--- config.mk ---
export PLATFORM = ihp-sg13g2
export DESIGN_NAME = rpn_evaluator
export DESIGN_NICKNAME = d
export VERILOG_FILES = /design/src/rtl/plotter_pkg.sv /design/src/rtl/fixed_point_divider.sv /design/src/rtl/rpn_evaluator.sv
export SDC_FILE = /design/constraint.sdc
export NUM_CORES = 2
export LEC_CHECK = 0
export BUFFER_PORTS_ARGS = -buffer_cell sg13g2_buf_4
export CORE_MARGIN = 20
export CORE_UTILIZATION = 55
export DETAILED_ROUTE_END_ITERATION = 16
export PLACE_DENSITY = 0.76
export REMOVE_ABC_BUFFERS = 1
export SLEW_MARGIN = 10
export SYNTH_ARGS = -nofsm -noshare
export SYNTH_HDL_FRONTEND = slang
export SYNTH_SLANG_ARGS = --single-unit
--- constraint.sdc ---
create_clock -name clk -period 6.15 [get_ports clk]
set_clock_uncertainty 0.2 [all_clocks]
set_input_delay 0.615 -clock clk [delete_from_list [all_inputs] [get_ports clk]]
set_output_delay 0.615 -clock clk [all_outputs]
set_load 0.02 [all_outputs]
--- src/rtl/plotter_pkg.sv ---
// Shared plotter definitions: token opcodes, evaluator error codes, evaluator states and the
// result narrowing helper (clamps when RPN_EVALUATOR_SATURATE_EN is defined, wraps otherwise).
package plotter_pkg;

   localparam logic [2:0] OP_PLUS         = 3'd0;
   localparam logic [2:0] OP_SUB          = 3'd1;
   localparam logic [2:0] OP_MUL          = 3'd2;
   localparam logic [2:0] OP_DIV          = 3'd3;
   localparam logic [2:0] OP_POW          = 3'd4;
   localparam logic [2:0] OP_LEFT_BRACKET = 3'd5;
   localparam logic [2:0] OP_VAR          = 3'd6;

   localparam logic [2:0] ERR_NONE       = 3'd0;
   localparam logic [2:0] ERR_UNDERFLOW  = 3'd1;
   localparam logic [2:0] ERR_OVERFLOW   = 3'd2;
   localparam logic [2:0] ERR_DIV_ZERO   = 3'd3;
   localparam logic [2:0] ERR_ILLEGAL_OP = 3'd4;
   localparam logic [2:0] ERR_DEPTH      = 3'd5;
   localparam logic [2:0] ERR_NEG_EXP    = 3'd6;

   typedef enum logic [3:0] {
      StIdle,
      StFetch,
      StWait,
      StExec,
      StDivide,
      StPower,
      StFinish,
      StError,
      StDone
   } state_e;

   localparam int unsigned WIDE_W = 64;
   typedef logic signed [WIDE_W-1:0] wide_t;

   // Returns v reduced to a w-bit signed range, sign-extended back to WIDE_W bits.
   function automatic wide_t narrow(input wide_t v, input int unsigned w);
`ifdef RPN_EVALUATOR_SATURATE_EN
      wide_t max_v;
      wide_t min_v;
      max_v = (wide_t'(1) <<< (w - 1)) - wide_t'(1);
      min_v = ~max_v;
      if (v > max_v) begin
         return max_v;
      end else if (v < min_v) begin
         return min_v;
      end
      return v;
`else
      return (v <<< (WIDE_W - w)) >>> (WIDE_W - w);
`endif
   endfunction

endpackage

--- src/rtl/fixed_point_divider.sv ---
// Sequential restoring divider: quotient = (|dividend| << FRACTIONAL_PART_WIDTH) / |divisor|,
// one quotient bit per cycle, sign applied afterwards (truncates toward zero).
module fixed_point_divider #(
   parameter int unsigned NUMBER_WIDTH          = 16,
   parameter int unsigned FRACTIONAL_PART_WIDTH = 8,
   localparam int unsigned Q_W = NUMBER_WIDTH + FRACTIONAL_PART_WIDTH
) (
   input  logic                           clk,
   input  logic                           rst_n,
   input  logic                           start,
   input  logic signed [NUMBER_WIDTH-1:0] dividend,
   input  logic signed [NUMBER_WIDTH-1:0] divisor,
   output logic                           done,
   output logic signed [Q_W:0]            quotient
);

   localparam int unsigned CNT_W = $clog2(Q_W + 1);

   logic                    busy_q;
   logic [CNT_W-1:0]        cnt_q;
   logic [Q_W-1:0]          quo_q;
   logic [NUMBER_WIDTH-1:0] rem_q;
   logic [NUMBER_WIDTH-1:0] dvs_q;
   logic                    neg_q;

   logic [NUMBER_WIDTH-1:0] mag_a;
   logic [NUMBER_WIDTH-1:0] mag_b;
   logic [NUMBER_WIDTH:0]   rem_shift;
   logic                    fits;
   logic [NUMBER_WIDTH-1:0] rem_next;
   logic [Q_W:0]            quo_ext;

   assign mag_a = dividend[NUMBER_WIDTH-1] ? (~dividend + 1'b1) : dividend;
   assign mag_b = divisor[NUMBER_WIDTH-1] ? (~divisor + 1'b1) : divisor;

   // quo_q doubles as the dividend shift register; quotient bits enter at the bottom.
   assign rem_shift = {rem_q, quo_q[Q_W-1]};
   assign fits      = rem_shift >= {1'b0, dvs_q};
   assign rem_next  = fits ? NUMBER_WIDTH'(rem_shift - {1'b0, dvs_q})
                           : rem_shift[NUMBER_WIDTH-1:0];

   always_ff @(posedge clk or negedge rst_n) begin
      if (!rst_n) begin
         busy_q <= 1'b0;
         cnt_q  <= '0;
         quo_q  <= '0;
         rem_q  <= '0;
         dvs_q  <= '0;
         neg_q  <= 1'b0;
      end else if (start) begin
         busy_q <= 1'b1;
         cnt_q  <= CNT_W'(Q_W);
         quo_q  <= Q_W'(mag_a) << FRACTIONAL_PART_WIDTH;
         rem_q  <= '0;
         dvs_q  <= mag_b;
         neg_q  <= dividend[NUMBER_WIDTH-1] ^ divisor[NUMBER_WIDTH-1];
      end else if (busy_q && (cnt_q != '0)) begin
         rem_q <= rem_next;
         quo_q <= {quo_q[Q_W-2:0], fits};
         cnt_q <= cnt_q - CNT_W'(1);
      end else if (busy_q) begin
         busy_q <= 1'b0;
      end
   end

   assign done     = busy_q && (cnt_q == '0);
   assign quo_ext  = {1'b0, quo_q};
   assign quotient = neg_q ? -quo_ext : quo_ext;

endmodule

--- src/rtl/rpn_evaluator.sv ---
// Evaluates the parser's postfix token queue for one value of x on a fixed-point operand stack.
// Overflowing results wrap by default and clamp when RPN_EVALUATOR_SATURATE_EN is defined.
module rpn_evaluator
   import plotter_pkg::*;
#(
   parameter int unsigned INTEGER_PART_WIDTH    = 8,
   parameter int unsigned FRACTIONAL_PART_WIDTH = 8,
   parameter int unsigned OUTPUT_QUEUE_SIZE     = 64,
   parameter int unsigned STACK_SIZE            = 16,
   localparam int unsigned NUMBER_WIDTH       = INTEGER_PART_WIDTH + FRACTIONAL_PART_WIDTH,
   localparam int unsigned OUTPUT_VALUE_WIDTH = NUMBER_WIDTH + 1,
   localparam int unsigned IDX_W              = $clog2(OUTPUT_QUEUE_SIZE) + 2
) (
   input  logic                          clk,
   input  logic                          rst_n,
   input  logic                          start,
   input  logic [NUMBER_WIDTH-1:0]       x,
   input  logic [IDX_W-1:0]              expr_length,
   output logic                          queue_rd_en,
   output logic [IDX_W-1:0]              queue_rd_index,
   input  logic [OUTPUT_VALUE_WIDTH-1:0] queue_rd_data,
   input  logic                          queue_rd_valid,
   output logic                          busy,
   output logic                          done,
   output logic [NUMBER_WIDTH-1:0]       result,
   output logic                          error,
   output logic [2:0]                    error_code
);

   localparam int unsigned SP_W   = $clog2(STACK_SIZE + 1);
   localparam int unsigned STK_AW = (STACK_SIZE > 1) ? $clog2(STACK_SIZE) : 1;
   localparam int unsigned DIV_W  = NUMBER_WIDTH + FRACTIONAL_PART_WIDTH;
   localparam int unsigned NW     = NUMBER_WIDTH;

   typedef logic signed [NW-1:0] num_t;

   localparam num_t ONE = num_t'(1) <<< FRACTIONAL_PART_WIDTH;

   function automatic num_t fit(input wide_t v);
      return num_t'(narrow(v, NW));
   endfunction

   state_e                        state_q, state_d;
   logic [IDX_W-1:0]              idx_q, idx_d;
   logic [IDX_W-1:0]              len_q, len_d;
   logic [SP_W-1:0]               sp_q, sp_d;
   num_t                          x_q, x_d;
   logic [OUTPUT_VALUE_WIDTH-1:0] tok_q, tok_d;
   num_t                          pow_base_q, pow_base_d;
   num_t                          pow_acc_q, pow_acc_d;
   logic [INTEGER_PART_WIDTH-1:0] pow_cnt_q, pow_cnt_d;
   logic [2:0]                    err_pend_q, err_pend_d;
   num_t                          result_q, result_d;
   logic                          error_q, error_d;
   logic [2:0]                    code_q, code_d;

   num_t             stack_q [STACK_SIZE];
   logic             push_en;
   logic [STK_AW-1:0] push_addr;
   num_t             push_val;

   logic [SP_W-1:0]  sp_m1, sp_m2;
   num_t             op_a, op_b;
   logic [2:0]       opcode;
   logic             stack_full;

   logic signed [NW:0]          sum, diff;
   logic signed [2*NW-1:0]      prod_ab, prod_pow;
   logic                        div_start, div_done;
   logic signed [DIV_W:0]       div_q;

   // b is the stack top, a the entry beneath it.
   assign sp_m1      = sp_q - SP_W'(1);
   assign sp_m2      = sp_q - SP_W'(2);
   assign op_b       = stack_q[sp_m1[STK_AW-1:0]];
   assign op_a       = stack_q[sp_m2[STK_AW-1:0]];
   assign opcode     = tok_q[2:0];
   assign stack_full = sp_q == SP_W'(STACK_SIZE);

   assign sum      = {op_a[NW-1], op_a} + {op_b[NW-1], op_b};
   assign diff     = {op_a[NW-1], op_a} - {op_b[NW-1], op_b};
   assign prod_ab  = $signed({{NW{op_a[NW-1]}}, op_a}) * $signed({{NW{op_b[NW-1]}}, op_b});
   assign prod_pow = $signed({{NW{pow_acc_q[NW-1]}}, pow_acc_q})
                   * $signed({{NW{pow_base_q[NW-1]}}, pow_base_q});

   fixed_point_divider #(
      .NUMBER_WIDTH         (NW),
      .FRACTIONAL_PART_WIDTH(FRACTIONAL_PART_WIDTH)
   ) u_divider (
      .clk     (clk),
      .rst_n   (rst_n),
      .start   (div_start),
      .dividend(op_a),
      .divisor (op_b),
      .done    (div_done),
      .quotient(div_q)
   );

   always_comb begin
      state_d     = state_q;
      idx_d       = idx_q;
      len_d       = len_q;
      sp_d        = sp_q;
      x_d         = x_q;
      tok_d       = tok_q;
      pow_base_d  = pow_base_q;
      pow_acc_d   = pow_acc_q;
      pow_cnt_d   = pow_cnt_q;
      err_pend_d  = err_pend_q;
      result_d    = result_q;
      error_d     = error_q;
      code_d      = code_q;
      push_en     = 1'b0;
      push_addr   = sp_q[STK_AW-1:0];
      push_val    = '0;
      div_start   = 1'b0;
      queue_rd_en = 1'b0;

      unique case (state_q)
         StIdle: begin
            if (start) begin
               x_d     = x;
               len_d   = expr_length;
               sp_d    = '0;
               idx_d   = '0;
               state_d = StFetch;
            end
         end
         StFetch: begin
            if (idx_q == len_q) begin
               state_d = StFinish;
            end else begin
               queue_rd_en = 1'b1;
               state_d     = StWait;
            end
         end
         StWait: begin
            if (queue_rd_valid) begin
               tok_d   = queue_rd_data;
               state_d = StExec;
            end
         end
         StExec: begin
            idx_d   = idx_q + IDX_W'(1);
            state_d = StFetch;
            if (!tok_q[NW] || (opcode == OP_VAR)) begin
               if (stack_full) begin
                  err_pend_d = ERR_OVERFLOW;
                  state_d    = StError;
               end else begin
                  push_en  = 1'b1;
                  push_val = tok_q[NW] ? x_q : tok_q[NW-1:0];
                  sp_d     = sp_q + SP_W'(1);
               end
            end else if ((opcode == OP_LEFT_BRACKET) || (opcode == 3'd7)) begin
               err_pend_d = ERR_ILLEGAL_OP;
               state_d    = StError;
            end else if (sp_q < SP_W'(2)) begin
               err_pend_d = ERR_UNDERFLOW;
               state_d    = StError;
            end else begin
               // Two-operand results overwrite a; sp drops by one when the result lands.
               push_addr = sp_m2[STK_AW-1:0];
               case (opcode)
                  OP_PLUS: begin
                     push_en  = 1'b1;
                     push_val = fit(wide_t'(sum));
                     sp_d     = sp_m1;
                  end
                  OP_SUB: begin
                     push_en  = 1'b1;
                     push_val = fit(wide_t'(diff));
                     sp_d     = sp_m1;
                  end
                  OP_MUL: begin
                     push_en  = 1'b1;
                     push_val = fit(wide_t'(prod_ab >>> FRACTIONAL_PART_WIDTH));
                     sp_d     = sp_m1;
                  end
                  OP_DIV: begin
                     if (op_b == '0) begin
                        err_pend_d = ERR_DIV_ZERO;
                        state_d    = StError;
                     end else begin
                        div_start = 1'b1;
                        state_d   = StDivide;
                     end
                  end
                  default: begin
                     if (op_b[NW-1]) begin
                        err_pend_d = ERR_NEG_EXP;
                        state_d    = StError;
                     end else begin
                        pow_base_d = op_a;
                        pow_acc_d  = ONE;
                        pow_cnt_d  = op_b[NW-1:FRACTIONAL_PART_WIDTH];
                        state_d    = StPower;
                     end
                  end
               endcase
            end
         end
         StDivide: begin
            if (div_done) begin
               push_en   = 1'b1;
               push_addr = sp_m2[STK_AW-1:0];
               push_val  = fit(wide_t'(div_q));
               sp_d      = sp_m1;
               state_d   = StFetch;
            end
         end
         StPower: begin
            if (pow_cnt_q == '0) begin
               push_en   = 1'b1;
               push_addr = sp_m2[STK_AW-1:0];
               push_val  = pow_acc_q;
               sp_d      = sp_m1;
               state_d   = StFetch;
            end else begin
               pow_acc_d = fit(wide_t'(prod_pow >>> FRACTIONAL_PART_WIDTH));
               pow_cnt_d = pow_cnt_q - INTEGER_PART_WIDTH'(1);
            end
         end
         StFinish: begin
            if (sp_q == SP_W'(1)) begin
               result_d = stack_q[0];
               error_d  = 1'b0;
               code_d   = ERR_NONE;
               state_d  = StDone;
            end else begin
               err_pend_d = ERR_DEPTH;
               state_d    = StError;
            end
         end
         StError: begin
            result_d = '0;
            error_d  = 1'b1;
            code_d   = err_pend_q;
            state_d  = StDone;
         end
         StDone: begin
            state_d = StIdle;
         end
         default: begin
            state_d = StIdle;
         end
      endcase
   end

   always_ff @(posedge clk or negedge rst_n) begin
      if (!rst_n) begin
         state_q    <= StIdle;
         idx_q      <= '0;
         len_q      <= '0;
         sp_q       <= '0;
         x_q        <= '0;
         tok_q      <= '0;
         pow_base_q <= '0;
         pow_acc_q  <= '0;
         pow_cnt_q  <= '0;
         err_pend_q <= ERR_NONE;
         result_q   <= '0;
         error_q    <= 1'b0;
         code_q     <= ERR_NONE;
      end else begin
         state_q    <= state_d;
         idx_q      <= idx_d;
         len_q      <= len_d;
         sp_q       <= sp_d;
         x_q        <= x_d;
         tok_q      <= tok_d;
         pow_base_q <= pow_base_d;
         pow_acc_q  <= pow_acc_d;
         pow_cnt_q  <= pow_cnt_d;
         err_pend_q <= err_pend_d;
         result_q   <= result_d;
         error_q    <= error_d;
         code_q     <= code_d;
      end
   end

   always_ff @(posedge clk) begin
      if (push_en) begin
         stack_q[push_addr] <= push_val;
      end
   end

   assign queue_rd_index = idx_q;
   assign busy           = (state_q != StIdle) && (state_q != StDone);
   assign done           = state_q == StDone;
   assign result         = result_q;
   assign error          = error_q;
   assign error_code     = code_q;

endmodule
After elaboration in Yosys (flattened, before gate mapping). Memory sizes are Yosys's and may differ from the RTL's. Cells that the tools add are included.

Register bits after elaboration: 184. RAM bits: 256. Output and inout port bits: 31. Logic and storage cells: 212. Memories: 1.

Memory list: stack_q (depth 16, bits a word 16, rd ports 3, clocked after Yosys merged registers in 0, write ports 1, line rpn_evaluator.sv:57) `num_t stack_q [STACK_SIZE];`.

$add $sub $neg: 12. Multipliers: 2. Magnitude comparators: 2. Equal/unequal tests: 39. Multiplexer cells: 99. Bitwise logic cells: 8. Reductions and logical operators: 30.

Operators by type and width (count): 16-bit 2-to-1 mux (20); 16-bit one-hot mux with 3 select lines (2); 16-bit one-hot mux with 2 select lines (2); 8-bit 2-to-1 mux (7); 5-bit 2-to-1 mux (10); 16-bit by 16-bit multiplier with 24-bit output (2); 24-bit 2-to-1 mux (2); 4-bit 2-to-1 mux (11); 3-bit 2-to-1 mux (12); 16-bit by 1-bit adder with 16-bit output, second input constant (2); 16-bit NOT (2); 4-bit one-hot mux with 8 select lines (1); 8-bit one-hot mux with 2 select lines (2); 16-bit subtractor (2); 2-bit != test, second input constant (13); 3-bit one-hot mux with 2 select lines (4); 1-bit 2-to-1 mux (20); 5-bit one-hot mux with 4 select lines (1); 17-bit by 16-bit greater-or-equal comparator with 1-bit output (1); 16-bit adder (1); 4-bit by 3-bit == test with 1-bit output, second input constant (4); 16-bit logical NOT (1); 16-bit negator (1); 3-bit != test, second input constant (5); other kinds (42) (64).

Depth between registers and ports, before layout. An unclocked memory read counts as a cell.

Depth after elaboration: 10. Mapped depth: 44. Depth with buffers taken out: 28.

Hierarchy. From an unflattened synthesis, not the netlist that was laid out.

Cell total of the unflattened synthesis: 6225. Area total of the unflattened synthesis: 84801.0 µm².

Modules (own cells, without submodules): rpn_evaluator (instances 1, cells an instance 5661, area an instance 76723.4 µm², sequential area each 18468.8 µm²); fixed_point_divider (instances 1, cells an instance 564, area an instance 8077.6 µm², sequential area each 3086.3 µm²).

Worst setup path after synthesis. No wires, ideal clock.

Path kind: reg-to-reg. Start: register sp_q[2]. End: memory stack_q[5][13] (netlist name). Arrival time: 4408 ps. Path slack: 1420 ps. Cell stages (with the launch flop): 39. Path buffers: 11. Period minus slack after synthesis: 4730 ps. Cell sequence: dfrbpq_1 > buf_16 > nor3_2 > xnor2_1 > buf_8 > buf_16 > mux4_1 > buf_8 > or2_1 > buf_2 > nand4_1 > nand4_1 > xor2_1 > xor2_1 > xnor2_1 > xnor2_1 > xor2_1 > buf_8 > [3 not listed] > nand3b_1 > nand4_1 > a221oi_1 > buf_2 > a21o_2 > a221oi_1 > o21ai_1 > a22oi_1 > nor3_2 > a21oi_2 > a21o_2 > buf_8 > xnor2_1 > a221oi_1 > a21oi_2 > buf_8 > buf_16 > mux2_1.

Longest elaborated chain between the ends: 8. Elaborated cells between the ends (all ways): 27. Those cells by class: add/sub: 4; mul: 1; order compare: 1; eq/ne: 1; mux: 19; memory: 1.

Ends and longest elaborated chain: start: declaration (line rpn_evaluator.sv:46) `logic [SP_W-1:0] sp_q, sp_d;`; start signal: assignment (line rpn_evaluator.sv:269) `sp_q <= sp_d;`; 5-bit by 1-bit subtractor with 5-bit output or 4-bit by 2-bit subtractor with 4-bit output (tied branches) (line rpn_evaluator.sv:73, rpn_evaluator.sv:74); memory read 16 x 16 bit; 16-bit by 16-bit multiplier with 24-bit output (tied with other cells) (line rpn_evaluator.sv:82) `assign prod_ab = $signed({{NW{op_a[NW-1]}}, op_a}) * $signed({{NW{op_b[NW-1]}}, op_b});`; 16-bit one-hot mux with 3 select lines (line rpn_evaluator.sv:164) `case (opcode)`; 16-bit 2-to-1 mux (line rpn_evaluator.sv:158) `end else if (sp_q < SP_W'(2)) begin`; 16-bit 2-to-1 mux (line rpn_evaluator.sv:155) `end else if ((opcode == OP_LEFT_BRACKET) || (opcode == 3'd7)) begin`; 16-bit 2-to-1 mux (line rpn_evaluator.sv:146) `if (!tok_q[NW] || (opcode == OP_VAR)) begin`; 16-bit one-hot mux with 3 select lines (line rpn_evaluator.sv:119) `unique case (state_q)`; end: declaration (line rpn_evaluator.sv:57).

Several ways; a longest one is shown, not always the timed one.

Worst setup path after layout.
Start: register sp_q[0]. End: memory stack_q[4][15] (netlist name).

The elaborated chain is that of the path after synthesis.

==> results.tsv <==
metric	value	unit
IO Count	76	
Mean Syn Cell Area	14.1	um2
Synth cell types	44	
WL Metal4	16500	um
CTS tree	built	
Most Frequent Cell on Critical Path	o21ai_1	
WHS Path Cells	2	
status	complete, no violations	
Antenna Cells	0	
CP peak stage delay	310	ps
Net Switching	0.904	mW
CTS sink count	440	
largest net degree at the start of global routing	9	
most frequent cells in the layout	nand2_1, xnor2_1, buf_1, o21ai_1, nor2_1	
Critical Path Stages	36	
Rel. slew slack	69.9	%
number of global-route vias before repair	39700	
cell family contributing the most delay on the critical path	compound AO/OA/AOI/OAI gates	
critical path required time	6130	ps
DR WL Metal3	83400	um
drt wl/cell	30.2	um
final wirelength	191000	um
Clock Root Buffer	buf_16	
R2R Path Start	sp_q[0]$_DFFE_PN0P_	
register area share after synthesis	25.7	%
DRC viols	0	
detailed-route via count	42300	
post-route clock period utilization	95.1	%
PortBufs	75	
All-Layer GR Usage	12.9	%
Inst Count DP	6175	
Placement Setup Slack	-72.9	ps
initial core utilization	55.7	%
std cell rows	102	
detailed-placement wirelength estimate	155000	um
fraction of layout cells with a size suffix above 1	5.70	%
worst path buffer plus inverter count	8	
Final #Nets	6382	
Internal	5.42	mW
core area	150000	um2
post-synthesis register bit count	440	
final non-filler cell total	6336	
Worst Reg-to-Reg Cells	36	
pwr/cell area	72.5	nW/um2
worst setup margin	299	ps
Min-Delay Path Class	register to register	
wire length on Metal2	90500	um
crit-path max FO	8	
hold buffers post-CTS	0	
Fin. Hold Viols	0	
max-fanout violation count	0	
max cap viols	0	
worst reg2reg endpoint	stack_q[4][15]$_DFFE_PP_	
CP Class	register to register	
synthesis-to-finish area growth	4.31	%
# setup viols final	0	
Sw Ratio	14.3	%
critical path's slowest cell	mux4_1	
H-tree depth	3	
Setup crit end kind	register	
Die ar.	185000	um2
final antenna-violating net count	0	
Syn. warnings	1	
Worst Path Arrival	5830	ps
clock latency on the worst-skew pair	300	ps
initial antenna violation count	1	
Die W	430	um
Tap Cells	0	
Mapped Cells	5933	
Iter 0 DRT Violations	3214	
clock group share of total power	38.0	%
drt pass-1 iters	6	
Reg2Reg Setup Slack	300	ps
routability congestion estimate	0.545	
CTS Buf Count	64	
GR Overflow Total	0	
Final Critical Period	5850	ps
DR vias/cell	6.67	
Total Power	6.33	mW
Hold Crit Endpoint	u_divider.rem_q[5]$_DFFE_PN0P_	
Highest Signal Layer	Metal5	
commonest non-fill, non-tap cell in the layout	nand2_1	
Seq pwr share	61.1	%
maximum vdd drop	1.93	mV
part of the power in combinational logic	0.9	%
die height	430	um
Least-Margin Pin Slew	756	ps
Post-Syn Area	83700	um2
Max Freq	171	MHz
clock-pin slew on the worst setup and hold paths	30	ps
Static Leakage	4400	nW
first-pass GRT wire length	285000	um
hold_sp	u_divider.rem_q[5]$_DFFE_PN0P_	
fin. max-slew vios	0	
maximum clock insertion buffer count	3	
Critical Path Start Type	register	
flip-flops by register name (all words and copies together), names as in the netlist, 5 cells and up:
register,flops
queue_rd_index,8
pow_base_q,16
tok_q,17
u_divider.quo_q,24
stack_q,256
pow_cnt_q,8
len_q,8
u_divider.cnt_q,5
result,16
sp_q,5
x_q,16
u_divider.rem_q,16
u_divider.dvs_q,16
pow_acc_q,16
logic make-up (layout without fill, tap and decap cells):
group	count (synthesis)	in the layout	synth area share, %
AOI/OAI and AO/OA	1186	1186	14.1
xor gates and xnor gates	933	933	16.2
buffers and inverters	770	918	10.0
other	1	256	0.00867
DFF	440	440	25.7
and+or+nand+nor	2121	2121	20.9
muxes	482	482	13.1
what timing repair did:
item                                    CTS  global route
pin swaps                                 2            52
gates resized for setup                   3            64
endpoints found under the setup margin   15           117
setup buffers                             3            93
endpoints found under the hold margin     0             0
gates cloned                              0             0
synth_stat cells (all sizes together):
| cell type | instances | share of area [%] |
|---|---|---|
| and2 | 171 | 1.9 |
| nand2b | 150 | 1.6 |
| mux2 | 371 | 8.0 |
| nand3 | 77 | 0.83 |
| nor3 | 90 | 1.0 |
| buf | 602 | 8.7 |
| xnor2 | 747 | 13 |
| nor2 | 495 | 4.3 |
| o21ai | 496 | 5.4 |
| nand2 | 816 | 7.1 |
| dlygate4sd2 | 9 | 0.16 |
| a21oi | 412 | 4.6 |
| or2 | 96 | 1.0 |
| nand4 | 25 | 0.33 |
| a221oi | 55 | 0.95 |
| tiehi | 1 | 0.0087 |
| dfrbpq | 440 | 26 |
| and4 | 9 | 0.16 |
| nor2b | 103 | 1.1 |
| or3 | 25 | 0.38 |
| nor4 | 29 | 0.49 |
| or4 | 8 | 0.14 |
| mux4 | 111 | 5.1 |
| inv | 159 | 1.2 |
| a21o | 108 | 1.6 |
| and3 | 19 | 0.29 |
| nand3b | 8 | 0.12 |
| xor2 | 186 | 3.2 |
| a22oi | 115 | 1.5 |
tightest hold or removal path, cell delays in order (launching register included):
cell      delay [ps]
dfrbpq_1         170
nand2_1           40
a21oi_1           50
per-stage QoR:
step	TNS [ps]	instance area (um2)	utilization, %	hold slack [ps]
2_1_floorplan	-886340	78200	-	55.3
3_3_place_gp	0	83300	55.4	70.9
3_5_place_dp	-882	83300	55.4	76.2
4_1_cts	0	86300	57.4	84.7
5_1_grt	-264	87300	58.1	105
6_report	0	87300	58.1	93.2
worst max path at each step:
stage / slack, ps / end / startpoint
final: 300 / stack_q[4][15]$_DFFE_PP_ / sp_q[0]$_DFFE_PN0P_
after global routing: -30 / stack_q[2][15]$_DFFE_PP_ / sp_q[2]$_DFFE_PN0P_
after CTS: 5 / stack_q[4][15]$_DFFE_PP_ / sp_q[1]$_DFFE_PN0P_
after detailed placement: -70 / stack_q[0][15]$_DFFE_PP_ / sp_q[1]$_DFFE_PN0P_
after global placement: 20 / stack_q[1][15]$_DFFE_PP_ / sp_q[1]$_DFFE_PN0P_
after floorplan: -3270 / stack_q[0][8]$_DFFE_PP_ / sp_q[0]$_DFFE_PN0P_
power by group through the flow:
stage               Combinational [mW]  Clock [mW]  Sequential (mW)
finish                          0.0578        2.40             3.87
global route                    0.0645        2.50             3.87
CTS                             0.0538        2.40             3.87
detailed placement              0.0539           0             3.90
global placement                0.0533           0             3.90
floorplan                       0.0161           0             3.90
per-layer routing:
layer | global-route usage (%) | up-vias
Metal1 | - | 20800
Metal2 | 30.8 | 19300
Metal4 | 1.01 | 61
Metal5 | 0.121 | -
Metal3 | 20.7 | 2086
area by class of cell:
type | instances | area [um2]
Multi-Input combinational cell | 4722 | 53900
Timing Repair Buffer | 694 | 6120
Inverter | 159 | 963
Clock buffer | 65 | 2950
Tie cell | 256 | 1860
Sequential cell | 440 | 21600
Fill cell | 8128 | 63000
Power figures use the tool's default switching activity.
